--- config.mk ---
export PLATFORM = asap7
export DESIGN_NAME = wb_unit_flat
export DESIGN_NICKNAME = d
export VERILOG_FILES = /design/src/rtl/wb_unit_if.sv /design/src/rtl/wb_unit.sv /design/src/flat_wrapper.sv
export SDC_FILE = /design/constraint.sdc
export NUM_CORES = 1
export LEC_CHECK = 0
export BUFFER_PORTS_ARGS = -buffer_cell BUFx2_ASAP7_75t_R
export CAP_MARGIN = 40
export CORE_AREA = 1.5 1.5 12.7 17.3
export CORNER = TC
export DETAILED_ROUTE_END_ITERATION = 10
export DIE_AREA = 0 0 14.2 18.8
export PLACE_DENSITY = 0.78
export SYNTH_ARGS = -nofsm -noshare
export SYNTH_HDL_FRONTEND = slang
export SYNTH_SLANG_ARGS = --single-unit
--- constraint.sdc ---
# times in ps, capacitances in fF
create_clock -name clk -period 460 [get_ports clk]
set_input_delay 46 -clock clk [delete_from_list [all_inputs] [get_ports clk]]
set_output_delay 46 -clock clk [all_outputs]
set_load 1 [all_outputs]
--- src/rtl/wb_unit_if.sv ---
`default_nettype none
// ============================================================================
// Module      : wb_unit_if
// Description : Bundle of ALU result, load issue/response and register-file
//               write signals exchanged with the write-back unit.
// Revision    : 1.0 - initial release
// ============================================================================
interface wb_unit_if;
    logic        alu_valid;
    logic [4:0]  alu_rd;
    logic [31:0] alu_data;
    logic        alu_ready;
    logic        ld_issue;
    logic [4:0]  ld_rd;
    logic [2:0]  ld_funct3;
    logic [1:0]  ld_addr_lo;
    logic        ld_issue_ready;
    logic        ld_resp_valid;
    logic [31:0] ld_resp_data;
    logic        wr_en;
    logic [4:0]  wr_addr;
    logic [31:0] wr_data;
    logic [31:0] busy_mask;
    logic        resp_err;

    modport master (
        output alu_valid, alu_rd, alu_data,
        output ld_issue, ld_rd, ld_funct3, ld_addr_lo,
        output ld_resp_valid, ld_resp_data,
        input  alu_ready, ld_issue_ready,
        input  wr_en, wr_addr, wr_data, busy_mask, resp_err
    );

    modport slave (
        input  alu_valid, alu_rd, alu_data,
        input  ld_issue, ld_rd, ld_funct3, ld_addr_lo,
        input  ld_resp_valid, ld_resp_data,
        output alu_ready, ld_issue_ready,
        output wr_en, wr_addr, wr_data, busy_mask, resp_err
    );
endinterface
`default_nettype wire

--- src/rtl/wb_unit.sv ---
`default_nettype none
// ============================================================================
// Module      : wb_unit
// Description : Register-file write-back arbiter merging ALU results and
//               in-order load responses, with a load context queue and a
//               per-register busy scoreboard.
// Revision    : 1.0 - initial release
// ============================================================================
module wb_unit #(
    parameter int LDQ_DEPTH = 2
) (
    input  wire logic  clk,
    input  wire logic  rst,
    wb_unit_if.slave   bus
);
    localparam int c_PTR_W = (LDQ_DEPTH > 1) ? $clog2(LDQ_DEPTH) : 1;
    localparam int c_CNT_W = c_PTR_W + 1;
    localparam logic [c_CNT_W-1:0] c_DEPTH = c_CNT_W'(LDQ_DEPTH);
    localparam logic [c_PTR_W-1:0] c_PTR_ONE = c_PTR_W'(1);

    logic [4:0]         r_q_rd  [LDQ_DEPTH];
    logic [2:0]         r_q_f3  [LDQ_DEPTH];
    logic [1:0]         r_q_lo  [LDQ_DEPTH];
    logic [c_PTR_W-1:0] r_wr_ptr;
    logic [c_PTR_W-1:0] r_rd_ptr;
    logic [c_CNT_W-1:0] r_count;
    logic [31:0]        r_busy;
    logic               r_resp_err;
    logic               r_wr_en;
    logic [4:0]         r_wr_addr;
    logic [31:0]        r_wr_data;

    logic [31:0]        w_busy_eff;
    logic [31:0]        w_busy_next;
    logic               w_full;
    logic               w_empty;
    logic               w_push;
    logic               w_pop;
    logic               w_alu_acc;
    logic [4:0]         w_head_rd;
    logic [2:0]         w_head_f3;
    logic [1:0]         w_head_lo;
    logic [7:0]         w_byte;
    logic [15:0]        w_half;
    logic [31:0]        w_ld_data;

    // Readiness is judged against the cleared state while rst is asserted.
    assign w_busy_eff = rst ? 32'd0 : r_busy;
    assign w_full     = !rst && (r_count == c_DEPTH);
    assign w_empty    = (r_count == '0);

    assign bus.ld_issue_ready = (!w_full || bus.ld_resp_valid) &&
                                ((bus.ld_rd == 5'd0) || !w_busy_eff[bus.ld_rd]);
    assign bus.alu_ready      = !bus.ld_resp_valid &&
                                ((bus.alu_rd == 5'd0) || !w_busy_eff[bus.alu_rd]);

    assign w_push    = bus.ld_issue && bus.ld_issue_ready;
    assign w_pop     = bus.ld_resp_valid && !w_empty;
    assign w_alu_acc = bus.alu_valid && bus.alu_ready;

    assign w_head_rd = r_q_rd[r_rd_ptr];
    assign w_head_f3 = r_q_f3[r_rd_ptr];
    assign w_head_lo = r_q_lo[r_rd_ptr];

    always_comb begin
        w_byte = 8'd0;
        case (w_head_lo)
            2'd0:    w_byte = bus.ld_resp_data[7:0];
            2'd1:    w_byte = bus.ld_resp_data[15:8];
            2'd2:    w_byte = bus.ld_resp_data[23:16];
            default: w_byte = bus.ld_resp_data[31:24];
        endcase
        w_half = w_head_lo[1] ? bus.ld_resp_data[31:16] : bus.ld_resp_data[15:0];

        w_ld_data = bus.ld_resp_data;
        case (w_head_f3)
            3'b000:  w_ld_data = {{24{w_byte[7]}}, w_byte};
            3'b001:  w_ld_data = {{16{w_half[15]}}, w_half};
            3'b100:  w_ld_data = {24'd0, w_byte};
            3'b101:  w_ld_data = {16'd0, w_half};
            default: w_ld_data = bus.ld_resp_data;
        endcase
    end

    // The popped rd is busy and a pushed rd is not, so they never collide.
    always_comb begin
        w_busy_next = r_busy;
        if (w_pop) begin
            w_busy_next[w_head_rd] = 1'b0;
        end
        if (w_push) begin
            w_busy_next[bus.ld_rd] = 1'b1;
        end
        w_busy_next[0] = 1'b0;
    end

    always_ff @(posedge clk) begin
        if (w_push) begin
            r_q_rd[r_wr_ptr] <= bus.ld_rd;
            r_q_f3[r_wr_ptr] <= bus.ld_funct3;
            r_q_lo[r_wr_ptr] <= bus.ld_addr_lo;
        end
    end

    always_ff @(posedge clk) begin
        if (rst) begin
            r_wr_ptr   <= '0;
            r_rd_ptr   <= '0;
            r_count    <= '0;
            r_busy     <= 32'd0;
            r_resp_err <= 1'b0;
            r_wr_en    <= 1'b0;
            r_wr_addr  <= 5'd0;
            r_wr_data  <= 32'd0;
        end else begin
            if (w_push) begin
                r_wr_ptr <= r_wr_ptr + c_PTR_ONE;
            end
            if (w_pop) begin
                r_rd_ptr <= r_rd_ptr + c_PTR_ONE;
            end
            case ({w_push, w_pop})
                2'b10:   r_count <= r_count + 1'b1;
                2'b01:   r_count <= r_count - 1'b1;
                default: r_count <= r_count;
            endcase
            r_busy <= w_busy_next;
            if (bus.ld_resp_valid && w_empty) begin
                r_resp_err <= 1'b1;
            end

            if (w_pop) begin
                r_wr_en   <= (w_head_rd != 5'd0);
                r_wr_addr <= w_head_rd;
                r_wr_data <= w_ld_data;
            end else if (w_alu_acc) begin
                r_wr_en   <= (bus.alu_rd != 5'd0);
                r_wr_addr <= bus.alu_rd;
                r_wr_data <= bus.alu_data;
            end else begin
                r_wr_en   <= 1'b0;
            end
        end
    end

    assign bus.wr_en     = r_wr_en;
    assign bus.wr_addr   = r_wr_addr;
    assign bus.wr_data   = r_wr_data;
    assign bus.busy_mask = r_busy;
    assign bus.resp_err  = r_resp_err;

endmodule
`default_nettype wire

--- src/flat_wrapper.sv ---
// flat-port wrapper written by rule: the top's interface ports become plain ports
module wb_unit_flat 
#(
    parameter int LDQ_DEPTH = 2
)
  (clk, rst, bus_alu_valid, bus_alu_rd, bus_alu_data, bus_ld_issue, bus_ld_rd, bus_ld_funct3, bus_ld_addr_lo, bus_ld_resp_valid, bus_ld_resp_data, bus_alu_ready, bus_ld_issue_ready, bus_wr_en, bus_wr_addr, bus_wr_data, bus_busy_mask, bus_resp_err);
  wb_unit_if bus_i ();
  input  wire logic clk;
  input  wire logic rst;
  input wire logic [$bits(bus_i.alu_valid)-1:0] bus_alu_valid;
  input wire logic [$bits(bus_i.alu_rd)-1:0] bus_alu_rd;
  input wire logic [$bits(bus_i.alu_data)-1:0] bus_alu_data;
  input wire logic [$bits(bus_i.ld_issue)-1:0] bus_ld_issue;
  input wire logic [$bits(bus_i.ld_rd)-1:0] bus_ld_rd;
  input wire logic [$bits(bus_i.ld_funct3)-1:0] bus_ld_funct3;
  input wire logic [$bits(bus_i.ld_addr_lo)-1:0] bus_ld_addr_lo;
  input wire logic [$bits(bus_i.ld_resp_valid)-1:0] bus_ld_resp_valid;
  input wire logic [$bits(bus_i.ld_resp_data)-1:0] bus_ld_resp_data;
  output wire logic [$bits(bus_i.alu_ready)-1:0] bus_alu_ready;
  output wire logic [$bits(bus_i.ld_issue_ready)-1:0] bus_ld_issue_ready;
  output wire logic [$bits(bus_i.wr_en)-1:0] bus_wr_en;
  output wire logic [$bits(bus_i.wr_addr)-1:0] bus_wr_addr;
  output wire logic [$bits(bus_i.wr_data)-1:0] bus_wr_data;
  output wire logic [$bits(bus_i.busy_mask)-1:0] bus_busy_mask;
  output wire logic [$bits(bus_i.resp_err)-1:0] bus_resp_err;
  assign bus_i.alu_valid = bus_alu_valid;
  assign bus_i.alu_rd = bus_alu_rd;
  assign bus_i.alu_data = bus_alu_data;
  assign bus_i.ld_issue = bus_ld_issue;
  assign bus_i.ld_rd = bus_ld_rd;
  assign bus_i.ld_funct3 = bus_ld_funct3;
  assign bus_i.ld_addr_lo = bus_ld_addr_lo;
  assign bus_i.ld_resp_valid = bus_ld_resp_valid;
  assign bus_i.ld_resp_data = bus_ld_resp_data;
  assign bus_alu_ready = bus_i.alu_ready;
  assign bus_ld_issue_ready = bus_i.ld_issue_ready;
  assign bus_wr_en = bus_i.wr_en;
  assign bus_wr_addr = bus_i.wr_addr;
  assign bus_wr_data = bus_i.wr_data;
  assign bus_busy_mask = bus_i.busy_mask;
  assign bus_resp_err = bus_i.resp_err;
  wb_unit #(.LDQ_DEPTH(LDQ_DEPTH)) u_core (.clk(clk), .rst(rst), .bus(bus_i));
endmodule
# Word level (Yosys, flattened, before mapping)
# Memories as Yosys holds them, arrays and structs flattened. A register that Yosys moved wholly into a read port is not among the register bits.
# Index checks and enable logic that the tools add are counted.
# classes
muxes	29
add_sub_neg	4
n_reduce_logical	27
bitwise_logic	3
n_eq_ne	8
order_cmp	5
# ops
operator	n
$mux 32	5
$pmux 32 s4	1
$and 32x32->32	1
$not 32->32	1
$or 32x32->32	1
$pmux 8 s3	1
$lt 5x6->1 const B	3
$mux 16	1
$mux 1	14
$bmux 1 s5	2
$demux 1 s5	2
$ge 5x1->1 const B	2
$logic_not 5->1	2
$mux 5	2
$reduce_bool 5->1	2
$logic_and 1x1->1	9
$eq 2x2->1 const B	3
$eq 3x3->1 const B	2
$logic_not 1->1	6
$eq 2x1->1 const B	2
$logic_not 2->1	2
$pmux 2 s2	1
$reduce_bool 2->1	2
$eq 3x1->1 const B	1
5 further kinds	8
# word_totals
out_inout_bits	73
word_cells	88
in_bits	84
reg_bits	75
ramBits	20
mem_count	3
# memory_table
memory	depth	width	rd	rd_clocked_by_memory_dff	write_ports	line	rtl
u_core.r_q_rd	2	5	1	1	1	wb_unit.sv:21	logic [4:0] r_q_rd [LDQ_DEPTH];
u_core.r_q_f3	2	3	1	1	1	wb_unit.sv:22	logic [2:0] r_q_f3 [LDQ_DEPTH];
u_core.r_q_lo	2	2	1	1	1	wb_unit.sv:23	logic [1:0] r_q_lo [LDQ_DEPTH];

# Depth between registers and ports, before layout
# Gate-level depths: netlist of run 1.
# depth
depth_word	9
mapped_depth	10
ltp_nobuf	7

# Worst setup path before layout of run 1
# Ideal clock, no wire load.
# synth_path
kind	register to register
from	reg with a tool-made name
to	reg u_core.r_wr_data[0] (netlist: u_core.bus.wr_data[0])
slack_ps	122.6
n_path_buf	3
period_less_slack_ps	337.4
arrival_ps	320.2
path_stages_with_launch	10
required_ps	442.8
setup_time_ps	17.2
path_cell_list	DFFHQNx1 > NAND2x1 > OAI21x1 > BUFx2 > AO32x1 > BUFx2 > BUFx2 > OA211x2 > NOR2x1 > OA221x2
# synth_lines
item	line	rtl
to (signal assigned)	wb_unit.sv:135	r_wr_data <= w_ld_data;
to (signal assigned)	wb_unit.sv:139	r_wr_data <= bus.alu_data;
to (decl)	wb_unit.sv:31	logic [31:0] r_wr_data;

# Worst setup path after layout of run 1
# layout_path
from	reg u_core.r_busy[14] (netlist: u_core.bus.busy_mask[14])
to	out bus_alu_ready
# layout_between
elab_chain_cells	6
# layout_rtl
item	line	rtl
from (decl)	wb_unit.sv:27	logic [31:0] r_busy;
from (signal assigned)	wb_unit.sv:127	r_busy <= w_busy_next;
$mux 32	wb_unit.sv:48	assign w_busy_eff = rst ? 32'd0 : r_busy;
$bmux 1 s5	wb_unit.sv:55	((bus.alu_rd == 5'd0) || !w_busy_eff[bus.alu_rd]);
$mux 1 (not written as such)	wb_unit.sv:55	
$logic_not 1->1	wb_unit.sv:55	
$logic_or 1x1->1	wb_unit.sv:55	
$logic_and 1x1->1	wb_unit.sv:54	assign bus.alu_ready = !bus.ld_resp_valid &&
to (decl)	flat_wrapper.sv:19	output wire logic [$bits(bus_i.alu_ready)-1:0] bus_alu_ready;
# Every way passes these cells. The select of a mux whose other input is x is not followed.

==> results.toml, run 1 <==
[logic_synthesis]
async_reset_ff_share_pct = 0
syn_inst = 797
yosysWarningCount = 1
seq_area_frac_synth_pct = 29.6
synth_compound_area_share_pct = 38.5
synth_flop_cell = "DFFHQNx1"
synth_xor_area_share_pct = 0.514
avgSynthCellArea_um2 = 0.118
synth_area_leaders = "DFFHQNx1 (30%), OA211x2 (9.1%), OA21x2 (7.8%)"
synth_fa_ha_area_share_pct = 0
syn-num-nets = 881
synth-simple-area-share_pct = 20.4
synth_seq_cells = 95
synth_top_area_share_pct = 29.6
synth_area_leader_cell = "DFFHQNx1"
synth_area_um2 = 93.7
synth_comb_area_leader = "compound AO/OA/AOI/OAI gates"
ys_types = 38

[worst_setup_path]
endpoint = "bus_alu_ready"
reg2reg_setup_slack_ps = 59
cp_max_fo = 36
max_stage_delay_ps = 68
crit_top_cell = "NOR2x1"
end_kind = "output pin"
path_cells = "NOR2x1 -> AO21x1 -> AO32x1 -> OA211x2 -> AO221x1 -> BUFx3 -> NOR2x1 -> BUFx2"
worst-r2r-cell-count = 7
cp.required_ps = 414
crit_type = "register to output pin"
critPathLaunchType = "register"
slowest_stage = "DFFHQNx1"
crit_start = "u_core.bus.busy_mask[14]"
r2r_end = "u_core.bus.wr_data[29]"
critPathArrivalTime_ps = 379

[cells_and_area]
final_net_count = 1004
layout_common_cells = "BUFx2 (160), INVx1 (102), DFFHQNx1 (95)"
fillers = 1053
final_area_um2 = 107
final_layout_size_suffix_gt1_share_pct = 44.7
layout_commonest_cell = "BUFx2"
area_delta_synth_final_pct = 14.4
diodes = 0

[global_route]
grt_max_degree = 37
grt.overflow.total = 0
grt_pass1_vias = 7260
grt_usage_pct = 11.3
grt_pass1_wl_mm = 3.79

[clock_tree]
clk_path_buf_depth = 2
cts_root_buf = "BUFx4"
clk_latency_ps = 68
cts_resized = 0
cts_tree = "done"
cts-buffers-inserted = 9
path_clk_slew_ps = 32
postCtsSetupBuffers = 0
numClockSinks = 95
h-tree-depth = 3

[die]
rows = 58
die_h_um = 18.8
io_pins = 157
die_w_um = 14.2
start_util_pct = 53.5
die_area_um2 = 267
coreArea_um2 = 175

[drt]
drt_pass1_iterations = 4
via_count = 7983
drtIter0Drc = 193
wl_per_cell_um = 2.43
viasPerCell = 7.68
drt_wl_total_mm = 2.53
ant_nets = 0
drc_errors = 0

[sta]
relSlewSlack_pct = 43.6
setup-tns-final_ps = 0
setup_viol = 0
min_period_ps = 425
drv_slew = 0
max_clock_freq_ghz = 2.35
final-hold-violation-count = 0
period_share_pct = 92.4
holdWs_ps = 7.30
grt_setup_unrepaired = "false"
worst_pin_slew_ps = 181
fin_skew_ps = 5.28

[job]
max_cap_violations = 0

[power_and_ir_drop]
max-vdd-ir-drop_uv = 4870
combPwrFrac_pct = 38.6
internal-power_uw = 567
p_clk_share_pct = 23.0
p_leak_uw = 0.0960
seqPwrFrac_pct = 38.4
p_switching_uw = 296
netSwitchingFraction_pct = 34.3
powerDensity_nw_per_um2 = 8050

[outcome]
outcome = "finished, final reports clean"

[placement]
hpwl_mm = 1.93
place_congestion = 0.546
portBuffers = 155
place_area_um2 = 104

[worst_hold_path]
hold_depth = 2
hp-class = "input pin to register"
## sequential cells by signal, summed over array words and instances, names as in the netlist, 2 cells and up, named ones only
signal	count
u_core.bus.wr_data	32
u_core.bus.busy_mask	31
u_core.r_q_rd	10
u_core.r_q_f3	6
u_core.bus.wr_addr	5
u_core.r_q_lo	4
u_core.r_count	2
## worst min path at each step
stage | slack (ps) | start | endpoint
global route | 3 | bus_alu_data[4] | u_core.bus.wr_data[4]
CTS | 6 | bus_alu_data[4] | u_core.bus.wr_data[4]
detailed placement | 53 | u_core.r_q_rd[0][0] | u_core.r_q_rd[0][0]
finish | 7 | bus_alu_data[4] | u_core.bus.wr_data[4]
floorplan | 51 | u_core.r_q_f3[0][2] | u_core.r_q_f3[0][2]
global placement | 52 | u_core.r_q_rd[0][3] | u_core.r_q_rd[0][3]
## through the flow
step / cells / util [%] / power (uW) / setup slack [ps]
2_1_floorplan: 797 / - / 615 / 123
3_3_place_gp: 1019 / 59.5 / 669 / 42.7
3_5_place_dp: 1020 / 59.6 / 673 / 38.0
4_1_cts: 1040 / 61.2 / 861 / 38.6
5_1_grt: 1040 / 61.2 / 886 / 21.3
6_report: 1040 / 61.2 / 863 / 34.8
## cell families after synthesis
logic type	count (synthesis)
DFF	95
buffers and inverters	168
xor gates and xnor gates	3
other	1
and+or+nand+nor	209
AOI/OAI and AO/OA	321
## area by class of cell
class | count | area (um2) | area share (%)
clock buffers | 14 | 2.46 | 2.30
clock inverters | 1 | 0.102 | 0.0952
inverters | 104 | 4.59 | 4.28
multi-input cells | 533 | 55.7 | 52.0
flip-flops and latches | 95 | 27.7 | 25.8
well taps | 116 | 3.38 | 3.16
tie cells | 1 | 0.0437 | 0.0408
repair buffers | 176 | 13.2 | 12.3
## per-layer routing
layer / track usage (%) / vias up / routed length [um]
M1: - / 3047 / -
M2: 24.1 / 4252 / 826
M3: 24.1 / 594 / 1290
M4: 2.55 / 90 / 294
M5: 4.32 / 0 / 116
M6: 0 / 0 / 0
M7: 0 / - / 0
## power by group through the flow
stage	registers (uW)	logic, uW	clock network (uW)
2_1_floorplan	338	277	0
3_3_place_gp	342	327	0
3_5_place_dp	343	330	0
4_1_cts	332	332	198
5_1_grt	334	348	204
6_report	331	333	198
## timing repair
item	CTS	global route
endpoints found under the setup margin	0	0
endpoints found under the hold margin	5	0
hold buffers	5	0
## critical path, delay by kind of cell, from the launching register on
family / cells / cell delay, ps
compound gates: 4 / 124
buf+inv: 2 / 69
flops: 1 / 68
simple gates: 2 / 39
## synth_stat cells, types with 3 or more instances
cell type and number:
AND2x2 37, AND3x1 17, AND4x1 10, AO211x2 3, AO21x1 82, AO221x1 5, AO32x1 27, AO32x2 4
AOI211x1 3, AOI21x1 17, BUFx2 42, BUFx3 14, BUFx4f 3, BUFx6f 3, DFFHQNx1 95, INVx1 102
NAND2x1 35, NOR2x1 61, OA211x2 73, OA21x2 72, OA221x2 7, OA31x2 4, OAI21x1 22, OR2x2 9
OR3x1 30, XNOR2x2 3
Power figures use the tool's default switching activity.
==> inputs of run 2 (changes only) <==
--- a/config.mk
+++ b/config.mk
@@ -5,13 +5,14 @@
 export SDC_FILE = /design/constraint.sdc
 export NUM_CORES = 1
 export LEC_CHECK = 0
+export ABC_AREA = 1
 export BUFFER_PORTS_ARGS = -buffer_cell BUFx2_ASAP7_75t_R
 export CAP_MARGIN = 40
-export CORE_AREA = 1.5 1.5 12.7 17.3
+export CORE_AREA = 1.5 1.5 13.3 18.2
 export CORNER = TC
 export DETAILED_ROUTE_END_ITERATION = 10
-export DIE_AREA = 0 0 14.2 18.8
-export PLACE_DENSITY = 0.78
+export DIE_AREA = 0 0 14.8 19.7
+export PLACE_DENSITY = 0.77
 export SYNTH_ARGS = -nofsm -noshare
 export SYNTH_HDL_FRONTEND = slang
 export SYNTH_SLANG_ARGS = --single-unit
==> run 2 against run 1 <==
Against the previous run: combinational power rose by 47%; critical path depth increased by 1; clock skew up 2.1 ps; via count grew 2.3%; final cell count increased by 11%; clock-buffer cell count grew 1; first-iteration DRC count fell by 27%; die area rose by 9.2%; fmax is 11% higher; sequential share of layout area is 2.5 points lower; clock power is 6% lower; largest power group unchanged.
==> results.toml, run 2 <==
[outcome]
outcome = "finished, final reports clean"

[worst_setup_path]
max_stage_delay_ps = 70
end_kind = "register"
reg2reg_setup_slack_ps = 76
worst-r2r-cell-count = 9
critPathLaunchType = "register"
slowest_stage = "OAI21x1"
crit_type = "register to register"
crit_top_cell = "OAI21x1"
r2r_end = "u_core.bus.wr_data[6]"
cp_max_fo = 14
cp.required_ps = 513
path_cells = "INVx1 -> OR2x2 -> OAI21x1 -> INVx1 -> OAI21x1 -> AO21x1 -> OAI22x1 -> OAI21x1 -> AOI21x1"
critPathArrivalTime_ps = 437

[cells_and_area]
largest_register_ffs = 32
fin_util_pct = 61.2
fillers = 1162
layout_common_cells = "BUFx2 (160), INVx1 (146), OAI21x1 (102)"
diodes = 0
area_delta_synth_final_pct = 13.6
final_net_count = 1113
stdcell_count = 1156
layout_commonest_cell = "BUFx2"
multi_input_area_um2 = 64.3
final_layout_size_suffix_gt1_share_pct = 28.3
regArea_um2 = 27.7

[logic_synthesis]
synth_area_leader_cell = "DFFHQNx1"
yosysMostFrequentCell = "INVx1"
synth_flop_cell = "DFFHQNx1"
ys_types = 36
syn-num-nets = 981
synth_area_leaders = "DFFHQNx1 (27%), OAI21x1 (11%), AOI21x1 (11%)"
async_reset_ff_share_pct = 0
ys_top_cells_by_count = "INVx1 (147), OAI21x1 (102), AOI21x1 (97)"
synth_top_area_share_pct = 26.5
syn_inst = 897
synth_seq_cells = 95
yosysWarningCount = 1
synth_area_um2 = 104
avgSynthCellArea_um2 = 0.116
seq_area_frac_synth_pct = 26.5

[placement]
place_inst = 1135
portBuffers = 155
place_congestion = 0.589
hpwl_mm = 2.01

[die]
start_util_pct = 53.9
rows = 61
die_area_um2 = 292
io_pins = 157
die_h_um = 19.7
coreArea_um2 = 194
die_w_um = 14.8

[worst_hold_path]
hp-class = "input pin to register"
hp-start = "bus_ld_rd[1]"
min_to = "u_core.r_q_rd[0][1]"
hold_depth = 2

[power_and_ir_drop]
power.total_uw = 1020
p_leak_uw = 0.0989
powerDensity_nw_per_um2 = 8580
max-vdd-ir-drop_uv = 2850

[drt]
drc_errors = 0
drt_pass1_iterations = 3
wl_per_cell_um = 2.19
viasPerCell = 7.06
wl_m2_um = 873
via_count = 8163
m4RoutedLength_um = 274
ant_nets = 0
routed-wl-m3_mm = 1.30
drt_wl_total_mm = 2.53
drtIter0Drc = 140

[clock_tree]
cts_hold_buf = 5
clk_latency_ps = 70
clk_path_buf_depth = 2
cts_resized = 0
numClockSinks = 95
h-tree-depth = 3
cts-buffers-inserted = 9
cts_tree = "done"
path_clk_slew_ps = 28
cts_root_buf = "BUFx4"
postCtsSetupBuffers = 0

[sta]
holdWs_ps = 10.6
worst_pin_slew_ps = 190
period_share_pct = 83.4
grt_setup_unrepaired = "false"
min_period_ps = 384
fin_skew_ps = 7.40
drv_slew = 0
max_clock_freq_ghz = 2.61
setup-tns-final_ps = 0
relSlewSlack_pct = 40.5
setup_viol = 0
final-hold-violation-count = 0

[job]
max_cap_violations = 0

[global_route]
grt_pass1_vias = 7324
grt_max_degree = 83
grt.overflow.total = 0
grt_usage_pct = 10.5
grt_pass1_wl_mm = 3.88
## run 2: worst max path at each step
stage	depth (start not counted)	to	slack (ps)
2_1_floorplan	12	u_core.bus.wr_data[4]	115
3_3_place_gp	12	u_core.r_q_lo[1][1]	63
3_5_place_dp	12	u_core.r_q_f3[1][0]	58
4_1_cts	9	u_core.bus.wr_data[6]	80
5_1_grt	9	u_core.bus.wr_data[6]	55
6_report	9	u_core.bus.wr_data[6]	76
## run 2: layer usage
metal  track usage [%]  share of wire [%]
M7                   0                  0
M3                22.6                 51
M5                2.57                3.3
M4                3.08                 11
M6                   0                  0
M2                22.6                 35
## run 2: report_power, final
group	internal (uW)	switching, uW
sequential	317	23.8
clock	99.1	86.9
combinational	189	302
total	605	413
## run 2: per-stage QoR
| step | setup slack (ps) | area, um2 |
|---|---|---|
| 6_report | 76.3 | 119 |
| 5_1_grt | 55.0 | 119 |
| 4_1_cts | 80.2 | 119 |
| 3_5_place_dp | 57.9 | 116 |
| 3_3_place_gp | 62.5 | 116 |
| 2_1_floorplan | 115 | 104 |
## run 2: final cells by class
type,count,share of cell area [%]
inverter,155,5.89
clock buffer,15,1.94
tie,1,0.0369
sequential,95,23.4
multi-input combinational,590,54.2
clock inverter,1,0.0984
tap,122,3.00
timing repair buffer,177,11.5
## run 2: cells by family (layout without fill, tap and decap cells)
group | after synthesis | count (layout) | share of synthesized area [%]
AO/OA/AOI/OAI | 338 | 338 | 36.3
AND/OR/NAND/NOR | 251 | 251 | 25.1
flip-flops | 95 | 95 | 26.5
other | 1 | 1 | 0.0419
buffers and inverters | 211 | 348 | 11.9
XOR/XNOR | 1 | 1 | 0.154
## run 2: critical path, delay by kind of cell, from the launching register on
family / cells / cell delay [ps]
AOI/OAI and AO/OA: 6 / 184
buffers and inverters: 2 / 87
DFF: 1 / 58
and+or+nand+nor: 1 / 33
